[src/rtl/load_store_unit_pkg.sv]
// rtl/load_store_unit_pkg.sv - size codes, FSM states and legality helper for the load/store unit
package load_store_unit_pkg;

  localparam logic [2:0] FUNCT3_B  = 3'b000;
  localparam logic [2:0] FUNCT3_H  = 3'b001;
  localparam logic [2:0] FUNCT3_W  = 3'b010;
  localparam logic [2:0] FUNCT3_BU = 3'b100;
  localparam logic [2:0] FUNCT3_HU = 3'b101;

  localparam int BE_W = 4;

  typedef enum logic [1:0] {
    LSU_IDLE = 2'd0,
    LSU_REQ  = 2'd1,
    LSU_WAIT = 2'd2,
    LSU_DONE = 2'd3
  } lsu_state_t;

  // A request may go to the bus only if its size code exists, it is naturally
  // aligned, and it is not an unsigned-size store (BU/HU have no store form).
  function automatic logic lsu_legal(input logic we, input logic [2:0] funct3,
                                     input logic [1:0] off);
    logic ok;
    case (funct3)
      FUNCT3_B:  ok = 1'b1;
      FUNCT3_BU: ok = !we;
      FUNCT3_H:  ok = !off[0];
      FUNCT3_HU: ok = !we && !off[0];
      FUNCT3_W:  ok = (off == 2'b00);
      default:   ok = 1'b0;
    endcase
    return ok;
  endfunction

endpackage

[src/rtl/lsu_lane_align.sv]
// rtl/lsu_lane_align.sv - byte-lane enables, store replication and load extraction/extension
module lsu_lane_align
  import load_store_unit_pkg::*;
(
  input  logic            i_we,
  input  logic [2:0]      i_st_funct3,
  input  logic [1:0]      i_st_off,
  input  logic [31:0]     i_st_data,
  output logic [BE_W-1:0] o_be,
  output logic [31:0]     o_wdata,
  input  logic [2:0]      i_ld_funct3,
  input  logic [1:0]      i_ld_off,
  input  logic [31:0]     i_ld_word,
  output logic [31:0]     o_ld_data
);

  logic [7:0]  w_byte;
  logic [15:0] w_half;

  // Stores replicate the datum across all lanes so the enables alone pick the target bytes
  always_comb begin
    o_be    = 4'b1111;
    o_wdata = i_st_data;
    if (i_we) begin
      case (i_st_funct3)
        FUNCT3_B: begin
          o_be    = 4'b0001 << i_st_off;
          o_wdata = {4{i_st_data[7:0]}};
        end
        FUNCT3_H: begin
          o_be    = i_st_off[1] ? 4'b1100 : 4'b0011;
          o_wdata = {2{i_st_data[15:0]}};
        end
        default: begin
          o_be    = 4'b1111;
          o_wdata = i_st_data;
        end
      endcase
    end
  end

  // Loads pick the addressed byte/half out of the returned word and extend it
  always_comb begin
    w_byte    = i_ld_word[{i_ld_off, 3'b000} +: 8];
    w_half    = i_ld_off[1] ? i_ld_word[31:16] : i_ld_word[15:0];
    o_ld_data = i_ld_word;
    case (i_ld_funct3)
      FUNCT3_B:  o_ld_data = {{24{w_byte[7]}}, w_byte};
      FUNCT3_BU: o_ld_data = {24'd0, w_byte};
      FUNCT3_H:  o_ld_data = {{16{w_half[15]}}, w_half};
      FUNCT3_HU: o_ld_data = {16'd0, w_half};
      default:   o_ld_data = i_ld_word;
    endcase
  end

endmodule

[src/rtl/load_store_unit.sv]
// rtl/load_store_unit.sv - MEM-stage load/store unit driving a multi-cycle data bus
module load_store_unit
  import load_store_unit_pkg::*;
#(
  parameter int ADDR_SIZE = 32,
  parameter int WORD_LEN  = 32
) (
  input  logic                 clk,
  input  logic                 rst,
  input  logic                 req_valid,
  input  logic                 req_we,
  input  logic [2:0]           req_funct3,
  input  logic [ADDR_SIZE-1:0] req_addr,
  input  logic [WORD_LEN-1:0]  req_wdata,
  output logic                 stall,
  output logic [WORD_LEN-1:0]  rdata,
  output logic                 misalign,
  output logic                 bus_req_valid,
  input  logic                 bus_req_ready,
  output logic                 bus_we,
  output logic [ADDR_SIZE-1:0] bus_addr,
  output logic [BE_W-1:0]      bus_be,
  output logic [WORD_LEN-1:0]  bus_wdata,
  input  logic                 bus_rsp_valid,
  input  logic [WORD_LEN-1:0]  bus_rdata
);

  lsu_state_t           r_state;
  logic                 r_bus_req_valid;
  logic                 r_bus_we;
  logic [ADDR_SIZE-1:0] r_bus_addr;
  logic [BE_W-1:0]      r_bus_be;
  logic [WORD_LEN-1:0]  r_bus_wdata;
  logic [2:0]           r_funct3;
  logic [1:0]           r_off;
  logic [WORD_LEN-1:0]  r_rdata;
  logic                 r_misalign;

  logic [BE_W-1:0]      w_be;
  logic [WORD_LEN-1:0]  w_wdata;
  logic [WORD_LEN-1:0]  w_ld_data;
  logic                 w_legal;

  lsu_lane_align u_lane_align (
    .i_we        (req_we),
    .i_st_funct3 (req_funct3),
    .i_st_off    (req_addr[1:0]),
    .i_st_data   (req_wdata),
    .o_be        (w_be),
    .o_wdata     (w_wdata),
    .i_ld_funct3 (r_funct3),
    .i_ld_off    (r_off),
    .i_ld_word   (bus_rdata),
    .o_ld_data   (w_ld_data)
  );

  assign w_legal = lsu_legal(req_we, req_funct3, req_addr[1:0]);

  // Access sequencer: latch request, hand it to the bus, wait for data, report for one cycle
  always_ff @(posedge clk or negedge rst) begin
    if (!rst) begin
      r_state         <= LSU_IDLE;
      r_bus_req_valid <= 1'b0;
      r_bus_we        <= 1'b0;
      r_bus_addr      <= '0;
      r_bus_be        <= '0;
      r_bus_wdata     <= '0;
      r_funct3        <= 3'b000;
      r_off           <= 2'b00;
      r_rdata         <= '0;
      r_misalign      <= 1'b0;
    end else begin
      case (r_state)
        LSU_IDLE: begin
          if (req_valid) begin
            if (w_legal) begin
              r_bus_addr      <= {req_addr[ADDR_SIZE-1:2], 2'b00};
              r_bus_be        <= w_be;
              r_bus_wdata     <= w_wdata;
              r_bus_we        <= req_we;
              r_funct3        <= req_funct3;
              r_off           <= req_addr[1:0];
              r_bus_req_valid <= 1'b1;
              r_state         <= LSU_REQ;
            end else begin
              r_misalign <= 1'b1;
              r_state    <= LSU_DONE;
            end
          end
        end
        LSU_REQ: begin
          if (bus_req_ready) begin
            r_bus_req_valid <= 1'b0;
            r_state         <= r_bus_we ? LSU_DONE : LSU_WAIT;
          end
        end
        LSU_WAIT: begin
          if (bus_rsp_valid) begin
            r_rdata <= w_ld_data;
            r_state <= LSU_DONE;
          end
        end
        LSU_DONE: begin
          r_misalign <= 1'b0;
          r_state    <= LSU_IDLE;
        end
        default: r_state <= LSU_IDLE;
      endcase
    end
  end

  assign stall         = req_valid && (r_state != LSU_DONE);
  assign rdata         = r_rdata;
  assign misalign      = r_misalign;
  assign bus_req_valid = r_bus_req_valid;
  assign bus_we        = r_bus_we;
  assign bus_addr      = r_bus_addr;
  assign bus_be        = r_bus_be;
  assign bus_wdata     = r_bus_wdata;

endmodule

[config.mk]
export PLATFORM = asap7
export DESIGN_NAME = load_store_unit
export DESIGN_NICKNAME = d
export VERILOG_FILES = /design/src/rtl/load_store_unit_pkg.sv /design/src/rtl/lsu_lane_align.sv /design/src/rtl/load_store_unit.sv
export SDC_FILE = /design/constraint.sdc
export NUM_CORES = 1
export LEC_CHECK = 0
export BUFFER_PORTS_ARGS = -buffer_cell BUFx2_ASAP7_75t_R
export CORE_MARGIN = 1
export CORE_UTILIZATION = 53
export CORNER = BC
export DETAILED_ROUTE_END_ITERATION = 8
export PLACE_DENSITY = 0.89
export SKIP_CTS_REPAIR_TIMING = 1
export SYNTH_ARGS = -nofsm -noshare
export SYNTH_HDL_FRONTEND = slang
export SYNTH_SLANG_ARGS = --single-unit
[constraint.sdc]
# times in ps, capacitances in fF
create_clock -name clk -period 240 [get_ports clk]
set_clock_uncertainty 20 [all_clocks]
set_input_delay 0 -clock clk [delete_from_list [all_inputs] [get_ports clk]]
set_output_delay 0 -clock clk [all_outputs]
set_load 1 [all_outputs]
==> results.cfg, run 1 <==
[outcome]
status = complete, but fails checks
violations = hold timing

[synthesis]
synth_top_area_cell = DFFASRHQNx1
synth_top_flop_cell = DFFASRHQNx1
synth_cells = 606
synthTopCellsByCount = INVx1, DFFASRHQNx1, AO21x1
yosys.area_share.simple = 0.135
yosysMostFrequentCell = INVx1
synth_cell_types = 30
synth_area_um2 = 85.1
synth_comb_area_leader = compound AO/OA/AOI/OAI gates
synth_fa_ha_area_frac = 0
synthArstFlopShare = 1.00
synth_top_area_frac = 0.481
synth.yosys.seq_area_share = 0.481
synth-seq-cells = 108
ys_warn_count = 1
synth-compound-area-share = 0.282
synth.avg_cell_area_um2 = 0.140
synth_xor_area_frac = 0
synth_area_leaders = DFFASRHQNx1, AO21x1, AND2x2

[clocking]
clock_latency_ps = 52
cts.clk_slew.worst_paths_ps = 24
ctsLongestPathBuffers = 2
cts_tree = built
cts_root_buf = BUFx4
cts_sinks = 108
cts.htree.levels = 3
cts_buffers = 9

[power]
design_power_total_mw = 3.44
power_leakage_nw = 60.1
ir_worst_vdd_mv = 6.86
power_density_nw_per_um2 = 28100

[setup_path]
crit_chain = NAND3x1 > AOI21x1 > BUFx6f > AND2x2 > BUFx2 > AO21x1 > BUFx2
critical_path.max_fanout = 25
crit_path_max_incr_delay_ps = 65
critical_path.top_delay_family = flip-flops
critical-path-slowest-cell = DFFASRHQNx1
crit_arrival_ps = 253
critPathCaptureType = register
worstPathRequired_ps = 260
crit_type = register to register
cp-start-kind = register
cp_num_buf_inv = 3
path_common_cell = BUFx2

[timing]
setup_viol = 0
setup_tns_ps = 0
post-route-period-util = 0.973
fmax_ghz = 4.28
max_slew_margin = 0.660
slew_violations = 0
hold-worst-slack_ps = -46.0
rsz0062_at_grt = no
period_minus_slack_ps = 234
worst_slew_pin_slew_ps = 109
hold_violations = 92

[detailed_routing]
num_vias = 7927
drt_iter0_markers = 264
wl_um = 2400
drc = 0
drt_pass1_iterations = 4
vias_per_cell = 6.61
wire_per_inst_um = 2.00
ant_nets = 0

[cells_and_area]
drive_gt1_frac = 0.521
nFillCells = 718
final_nets = 1209
multi_input_area_um2 = 35.5
area_growth_syn_to_layout_pct = 43.7
final_area_um2 = 122
num_antenna_cells = 0
layout.area.seq_um2 = 40.9

[die]
start_util = 0.542
rows = 46
die_w_um = 14.7
core_um2 = 157
die_y_um = 14.7
die_area_um2 = 215
io_pins = 209

[placement]
gp_congestion = 0.612
port_buffers = 206
place_area_um2 = 106
dp_hpwl_um = 1570

[flow_run]
maxCapViolCount = 0

[global_routing]
grt_max_degree = 44
grt_pass1_wl_um = 3160
grt_remaining_overflow = 0
grtUsageTotal = 0.115
grt_pass1_vias = 6397

[worst_hold_path]
hold_class = input port to register
==> power by group <==
part | switching (mW) | internal, mW | total, mW
logic | 0.820 | 0.945 | 1.76
clock network | 0.246 | 0.110 | 0.356
registers | 0.176 | 1.14 | 1.32
==> kinds of logic after synthesis <==
kind of cell / after synthesis
AO/OA/AOI/OAI: 212
buffers and inverters: 155
AND/OR/NAND/NOR: 129
flip-flops: 108
other: 2
==> worst min-delay path, delay by kind of cell <==
kind / cells / cell delay [ps]
AO/OA/AOI/OAI: 2 / 27
buffers and inverters: 1 / 11
==> flip-flops by register name, indices dropped and copies added, names as in the netlist <==
name	count
bus_addr	30
bus_we	1
bus_be	4
bus_req_valid	1
r_state	2
rdata	32
bus_wdata	32
r_off	2
r_funct3	3
misalign	1
==> path summary, 6_finish.rpt <==
| kind | startpoint | slack [ps] | to | depth (start not counted) |
|---|---|---|---|---|
| max | r_state[0] | 6 | bus_addr[16] | 7 |
| min | bus_rdata[1] | -46 | rdata[1] | 3 |
| max reg2reg | r_state[0] | 6 | bus_addr[16] | 7 |
| min reg2reg | bus_wdata[27] | 21 | bus_wdata[27] | 1 |
| max in group asynchronous | rst | 115 | rdata[22] | 9 |
| min in group asynchronous | rst | 11 | r_funct3[0] | 8 |
==> metrics by stage <==
stage          setup slack [ps]  utilization  std cells
6_report                   6.39        0.779       1200
5_1_grt                   0.974        0.779       1200
4_1_cts                    28.7        0.686        999
3_5_place_dp               31.8        0.673        984
3_3_place_gp               34.8        0.673        984
2_1_floorplan              46.8            -        714
==> placed cells by master, fill, tap and decap left out, drive strengths merged <==
cell	count
OAI21	10
AND3	23
AND2	64
OR2	1
AO222	1
CKINVDC	2
INV	115
BUF	432
OA21	38
NOR2	2
AO21	80
OA211	12
OR3	10
NAND3	1
AO31	1
AO211	1
DFFASRHQN	108
NAND2	20
OA22	9
TIEHI	108
OA31	7
OR4	8
TIELO	2
AO22	8
AO221	25
AOI21	20
==> layer usage <==
metal	track usage	up-vias	wire, µm
M7	0	-	0
M6	0	0	0
M5	0.0396	0	114
M4	0.0543	129	379
M3	0.223	756	1200
M2	0.253	4140	700
M1	-	2902	-
==> cell type report <==
cell class,count,share of cell area
Clock buffer,9,0.00751
Multi-Input combinational cell,341,0.290
Tie cell,110,0.0394
Clock inverter,6,0.00811
Timing Repair Buffer,423,0.258
Tap cell,92,0.0219
Inverter,111,0.0400
Sequential cell,108,0.335
(Power assumes the default switching activity.)
==> inputs of run 2 (changes only) <==
--- a/config.mk
+++ b/config.mk
@@ -5,12 +5,14 @@
 export SDC_FILE = /design/constraint.sdc
 export NUM_CORES = 1
 export LEC_CHECK = 0
+export ABC_AREA = 1
 export BUFFER_PORTS_ARGS = -buffer_cell BUFx2_ASAP7_75t_R
+export CAP_MARGIN = 20
 export CORE_MARGIN = 1
-export CORE_UTILIZATION = 53
+export CORE_UTILIZATION = 54
 export CORNER = BC
 export DETAILED_ROUTE_END_ITERATION = 8
-export PLACE_DENSITY = 0.89
+export PLACE_DENSITY = 0.88
 export SKIP_CTS_REPAIR_TIMING = 1
 export SYNTH_ARGS = -nofsm -noshare
 export SYNTH_HDL_FRONTEND = slang
==> run 2 against run 1 <==
Compared with the run above: the run still ends with hold timing unresolved; hold slack got worse by 0.56 ps; wire length grew 9.3%; utilization increased by 0.24 points; first-iteration DRC count decreased by 29%; sequential share of layout area decreased by 4.0 points; critical path depth decreased by 1; area after synthesis up 16%; sequential cell count unchanged; non-clock buffer count increased by 48; clock power rose by 7.6%; maximum frequency is 1.8% lower; largest power group unchanged.
==> results.cfg, run 2 <==
[synthesis]
synth.yosys.seq_area_share = 0.415
synth_top_area_frac = 0.415
yosysMostFrequentCell = INVx1
synth_area_um2 = 98.8
synth_cell_types = 27
ys_warn_count = 1
synth_top_area_cell = DFFASRHQNx1
synth_cells = 781
synth-seq-cells = 108
synth_area_leaders = DFFASRHQNx1, AOI21x1, INVx1
synthTopCellsByCount = INVx1, AOI21x1, DFFASRHQNx1
synth_top_flop_cell = DFFASRHQNx1
synth.avg_cell_area_um2 = 0.126
synthArstFlopShare = 1.00

[cells_and_area]
final_common_cell = BUFx2
num_antenna_cells = 0
final_nets = 1429
layout_common_cells = BUFx2, INVx1, AOI21x1, DFFASRHQNx1, TIEHIx1
drive_gt1_frac = 0.409
area_growth_syn_to_layout_pct = 40.7

[timing]
max_slew_margin = 0.599
setup_viol = 0
hold_violations = 103
setup_tns_ps = 0
fmax_ghz = 4.20
hold-worst-slack_ps = -46.6
fin_ws_ps = 2.17
slew_violations = 0
post-route-period-util = 0.991
worst_slew_pin_slew_ps = 128
rsz0062_at_grt = no
period_minus_slack_ps = 238

[setup_path]
critical_path.max_fanout = 56
cp_num_cells = 6
critPathCaptureType = register
path_common_cell = AOI21x1
critical_path.startpoint = r_state[0]
r2r_start = r_state[0]
critical-path-slowest-cell = DFFASRHQNx1
worstPathRequired_ps = 257
cp-start-kind = register
crit_path_max_incr_delay_ps = 59
crit_type = register to register
r2r_setup_slack_ps = 2
critical_path.top_delay_family = flip-flops
reg2reg_depth = 6
crit_chain = NAND2x1 > AOI21x1 > BUFx24 > AOI21x1 > INVx1 > OAI21x1
regToRegEndpoint = bus_addr[14]
cp_num_buf_inv = 2
crit_arrival_ps = 255

[flow_run]
maxCapViolCount = 0

[detailed_routing]
num_vias = 8855
wl_um = 2620
dr_wl_m3_um = 1380
drc = 0
drt_iter0_markers = 187
dr_wl_m4_um = 342
wire_per_inst_um = 1.84
drt_pass1_iterations = 3
ant_nets = 0
vias_per_cell = 6.21
m2Wirelength_um = 762

[clocking]
cts.clk_slew.worst_paths_ps = 22
cts_tree = built
clock_latency_ps = 50
cts.htree.levels = 3
cts_buffers = 9
ctsLongestPathBuffers = 2
cts_root_buf = BUFx4
cts_sinks = 108

[placement]
dp_worst_setup_slack_ps = 21.2
dp_hpwl_um = 1660
port_buffers = 206
gp_congestion = 0.576

[die]
io_pins = 209
die_y_um = 15.5
core_um2 = 178
die_w_um = 15.5
die_area_um2 = 241
rows = 49
start_util = 0.555

[worst_hold_path]
hold_start = req_wdata[21]
min_to = bus_wdata[21]
hold_class = input port to register
min_path_cells = 4

[outcome]
status = complete, but fails checks
violations = hold timing

[global_routing]
grt_pass1_wl_um = 3370
grtUsageTotal = 0.107
grt_remaining_overflow = 0
grt_pass1_vias = 6961
grt_max_degree = 72

[power]
power_density_nw_per_um2 = 29600
ir_worst_vdd_mv = 8.65
power_leakage_nw = 63.1
run 2: kinds of logic after synthesis:
group,after synthesis,synth area share
buffers and inverters,282,0.151
DFF,108,0.415
AOI/OAI and AO/OA,273,0.326
other,2,0.000886
and+or+nand+nor,116,0.108
run 2: final cells by class:
type / instances / area, µm²
flip-flops and latches: 108 / 40.9
multi-input cells: 389 / 42.8
well taps: 98 / 2.86
clock inverters: 3 / 0.233
tie cells: 110 / 4.81
clock buffers: 13 / 1.47
repair buffers: 471 / 35.5
fillers: 784 / 38.9
inverters: 235 / 10.4
run 2: metrics by stage:
stage          cell area (µm²)   util  cells  power, mW
6_report                   139  0.781   1427       4.11
3_3_place_gp               119  0.671   1167       3.51
3_5_place_dp               119  0.671   1167       3.55
4_1_cts                    121  0.680   1183       3.91
2_1_floorplan              103      -    889       2.97
5_1_grt                    139  0.781   1427       4.26
run 2: worst max-delay path by stage:
| stage | to |
|---|---|
| finish | bus_addr[14] |
| global route | rdata[21] |
| CTS | bus_addr[13] |
| detailed placement | bus_req_valid |
| global placement | bus_addr[3] |
| floorplan | rdata[31] |
run 2: per-layer routing:
layer,share of wire,track usage,vias up
M7,0,0,-
M6,0,0,0
M5,0.051,0.0395,0
M4,0.13,0.0432,134
M3,0.53,0.211,786
M2,0.29,0.236,4587
M1,-,-,3348
run 2: power by group:
part	total, mW	internal, mW	switching [mW]
logic	2.26	1.00	1.26
clock network	0.383	0.155	0.228
registers	1.47	1.21	0.255
run 2: tightest hold or removal path: cells and delay by family:
family | cells | cell delay [ps]
compound gates | 2 | 18
buf+inv | 1 | 11
simple gates | 1 | 7
==> inputs of run 3 (changes only) <==
==> constraint.sdc (replaced) <==
# times in ps, capacitances in fF
create_clock -name clk -period 240 [get_ports clk]
set_clock_uncertainty 20 [all_clocks]
set_input_delay 48 -clock clk [delete_from_list [all_inputs] [get_ports clk]]
set_output_delay 48 -clock clk [all_outputs]
set_load 1 [all_outputs]
==> run 3 against run 2 <==
Compared with the run above: the run now ends clean; setup slack better by 1.2 ps; global-route usage is 0.11 points higher; sequential cell count stayed put; die area stayed put; first-iteration DRC count is 35% higher; non-clock buffer count is 130 lower.
==> results.cfg, run 3 (same netlist as run 2, synthesis figures left out) <==
[placement]
place_area_um2 = 120
port_buffers = 206
gp_congestion = 0.580
dp_worst_setup_slack_ps = 19.6
dp_cells = 1171
dp_hpwl_um = 1710

[clocking]
ctsLongestPathBuffers = 2
cts.htree.levels = 3
cts_buffers = 9
cts_sinks = 108
cts_root_buf = BUFx4
clock_latency_ps = 50
cts.clk_slew.worst_paths_ps = 23
cts_tree = built

[global_routing]
grtUsageTotal = 0.109
grt_pass1_vias = 6961
grt_remaining_overflow = 0
grt_max_degree = 42
grt_pass1_wl_um = 3400

[cells_and_area]
num_antenna_cells = 0
final_nets = 1299
drive_gt1_frac = 0.346
finalNonFillerCells = 1296
final_area_um2 = 130
final_core_util = 0.728
area_growth_syn_to_layout_pct = 31.2
layout_common_cells = BUFx2, INVx1, AOI21x1, DFFASRHQNx1, TIEHIx1
final_common_cell = BUFx2

[worst_hold_path]
hold_class = input port to register
min_path_cells = 4

[flow_run]
maxCapViolCount = 0

[power]
switching_share = 0.422
power_density_nw_per_um2 = 30900
comb_power_share = 0.538
ir_worst_vdd_mv = 8.15
internal_power_mw = 2.32
power_leakage_nw = 57.5
power_frac_seq = 0.364
p_clk_frac = 0.099
switchingPower_mw = 1.69

[timing]
slew_violations = 0
hold-worst-slack_ps = 0.799
fmax_ghz = 4.23
post-route-period-util = 0.986
worst_slew_pin_slew_ps = 94.4
setup_viol = 0
period_minus_slack_ps = 237
max_slew_margin = 0.705
hold_violations = 0
rsz0062_at_grt = yes
fin_ws_ps = 3.35

[setup_path]
worstPathRequired_ps = 257
reg2reg_depth = 7
critical_path.max_fanout = 36
crit_type = register to register
cp-start-kind = register
critPathCaptureType = register
r2r_setup_slack_ps = 3
crit_arrival_ps = 253

[die]
die_y_um = 15.5
core_um2 = 178
die_area_um2 = 241
die_w_um = 15.5
io_pins = 209
start_util = 0.555
rows = 49

[detailed_routing]
dr_wl_m4_um = 291
wl_um = 2370
drt_pass1_iterations = 3
wire_per_inst_um = 1.82
vias_per_cell = 6.34
drc = 0
ant_nets = 0
num_vias = 8214
drt_iter0_markers = 253
dr_wl_m3_um = 1190
m2Wirelength_um = 743

[outcome]
status = complete, no violations
==> run 3: per-layer routing <==
layer,track usage,share of wire,up-vias
M1,-,-,3087
M2,0.243,0.31,4296
M3,0.214,0.50,695
M4,0.0364,0.12,136
M5,0.0408,0.059,0
M6,0,0,0
M7,0,0,-
==> run 3: worst paths after layout <==
check,to,start
setup / recovery,bus_wdata[17],r_state[1]
hold / removal,rdata[18],bus_rdata[18]
setup reg to reg,bus_wdata[17],r_state[1]
hold reg to reg,rdata[1],rdata[1]
max in group asynchronous,rdata[23],rst
min in group asynchronous,bus_wdata[8],rst
==> run 3: worst max-delay path, cell delays in order (launching register included) <==
cell	delay, ps
DFFASRHQNx1	56
BUFx3	20
NAND2x1	16
AOI21x1	23
BUFx6f	28
AOI21x1	17
INVx1	10
OAI21x1	6
==> run 3: stage by stage <==
step                setup TNS [ps]  total power [mW]
global route                 -2.74              4.16
global placement                 0              3.52
CTS                          -3.51              3.94
detailed placement               0              3.56
finish                           0              4.01
floorplan                        0              2.97
==> run 3: cell type report <==
type / instances / area (µm²)
Clock buffer: 12 / 1.56
Clock inverter: 3 / 0.219
Fill cell: 863 / 48.3
Inverter: 235 / 10.4
Multi-Input combinational cell: 389 / 42.8
Sequential cell: 108 / 40.9
Tap cell: 98 / 2.86
Tie cell: 110 / 4.81
Timing Repair Buffer: 341 / 26.0
==> run 3: power by group through the flow <==
stage	Combinational (mW)	Sequential, mW	Clock, mW
detailed placement	2.08	1.48	0
CTS	2.09	1.46	0.397
global route	2.27	1.48	0.414
floorplan	1.53	1.44	0
global placement	2.05	1.47	0
finish	2.15	1.46	0.397
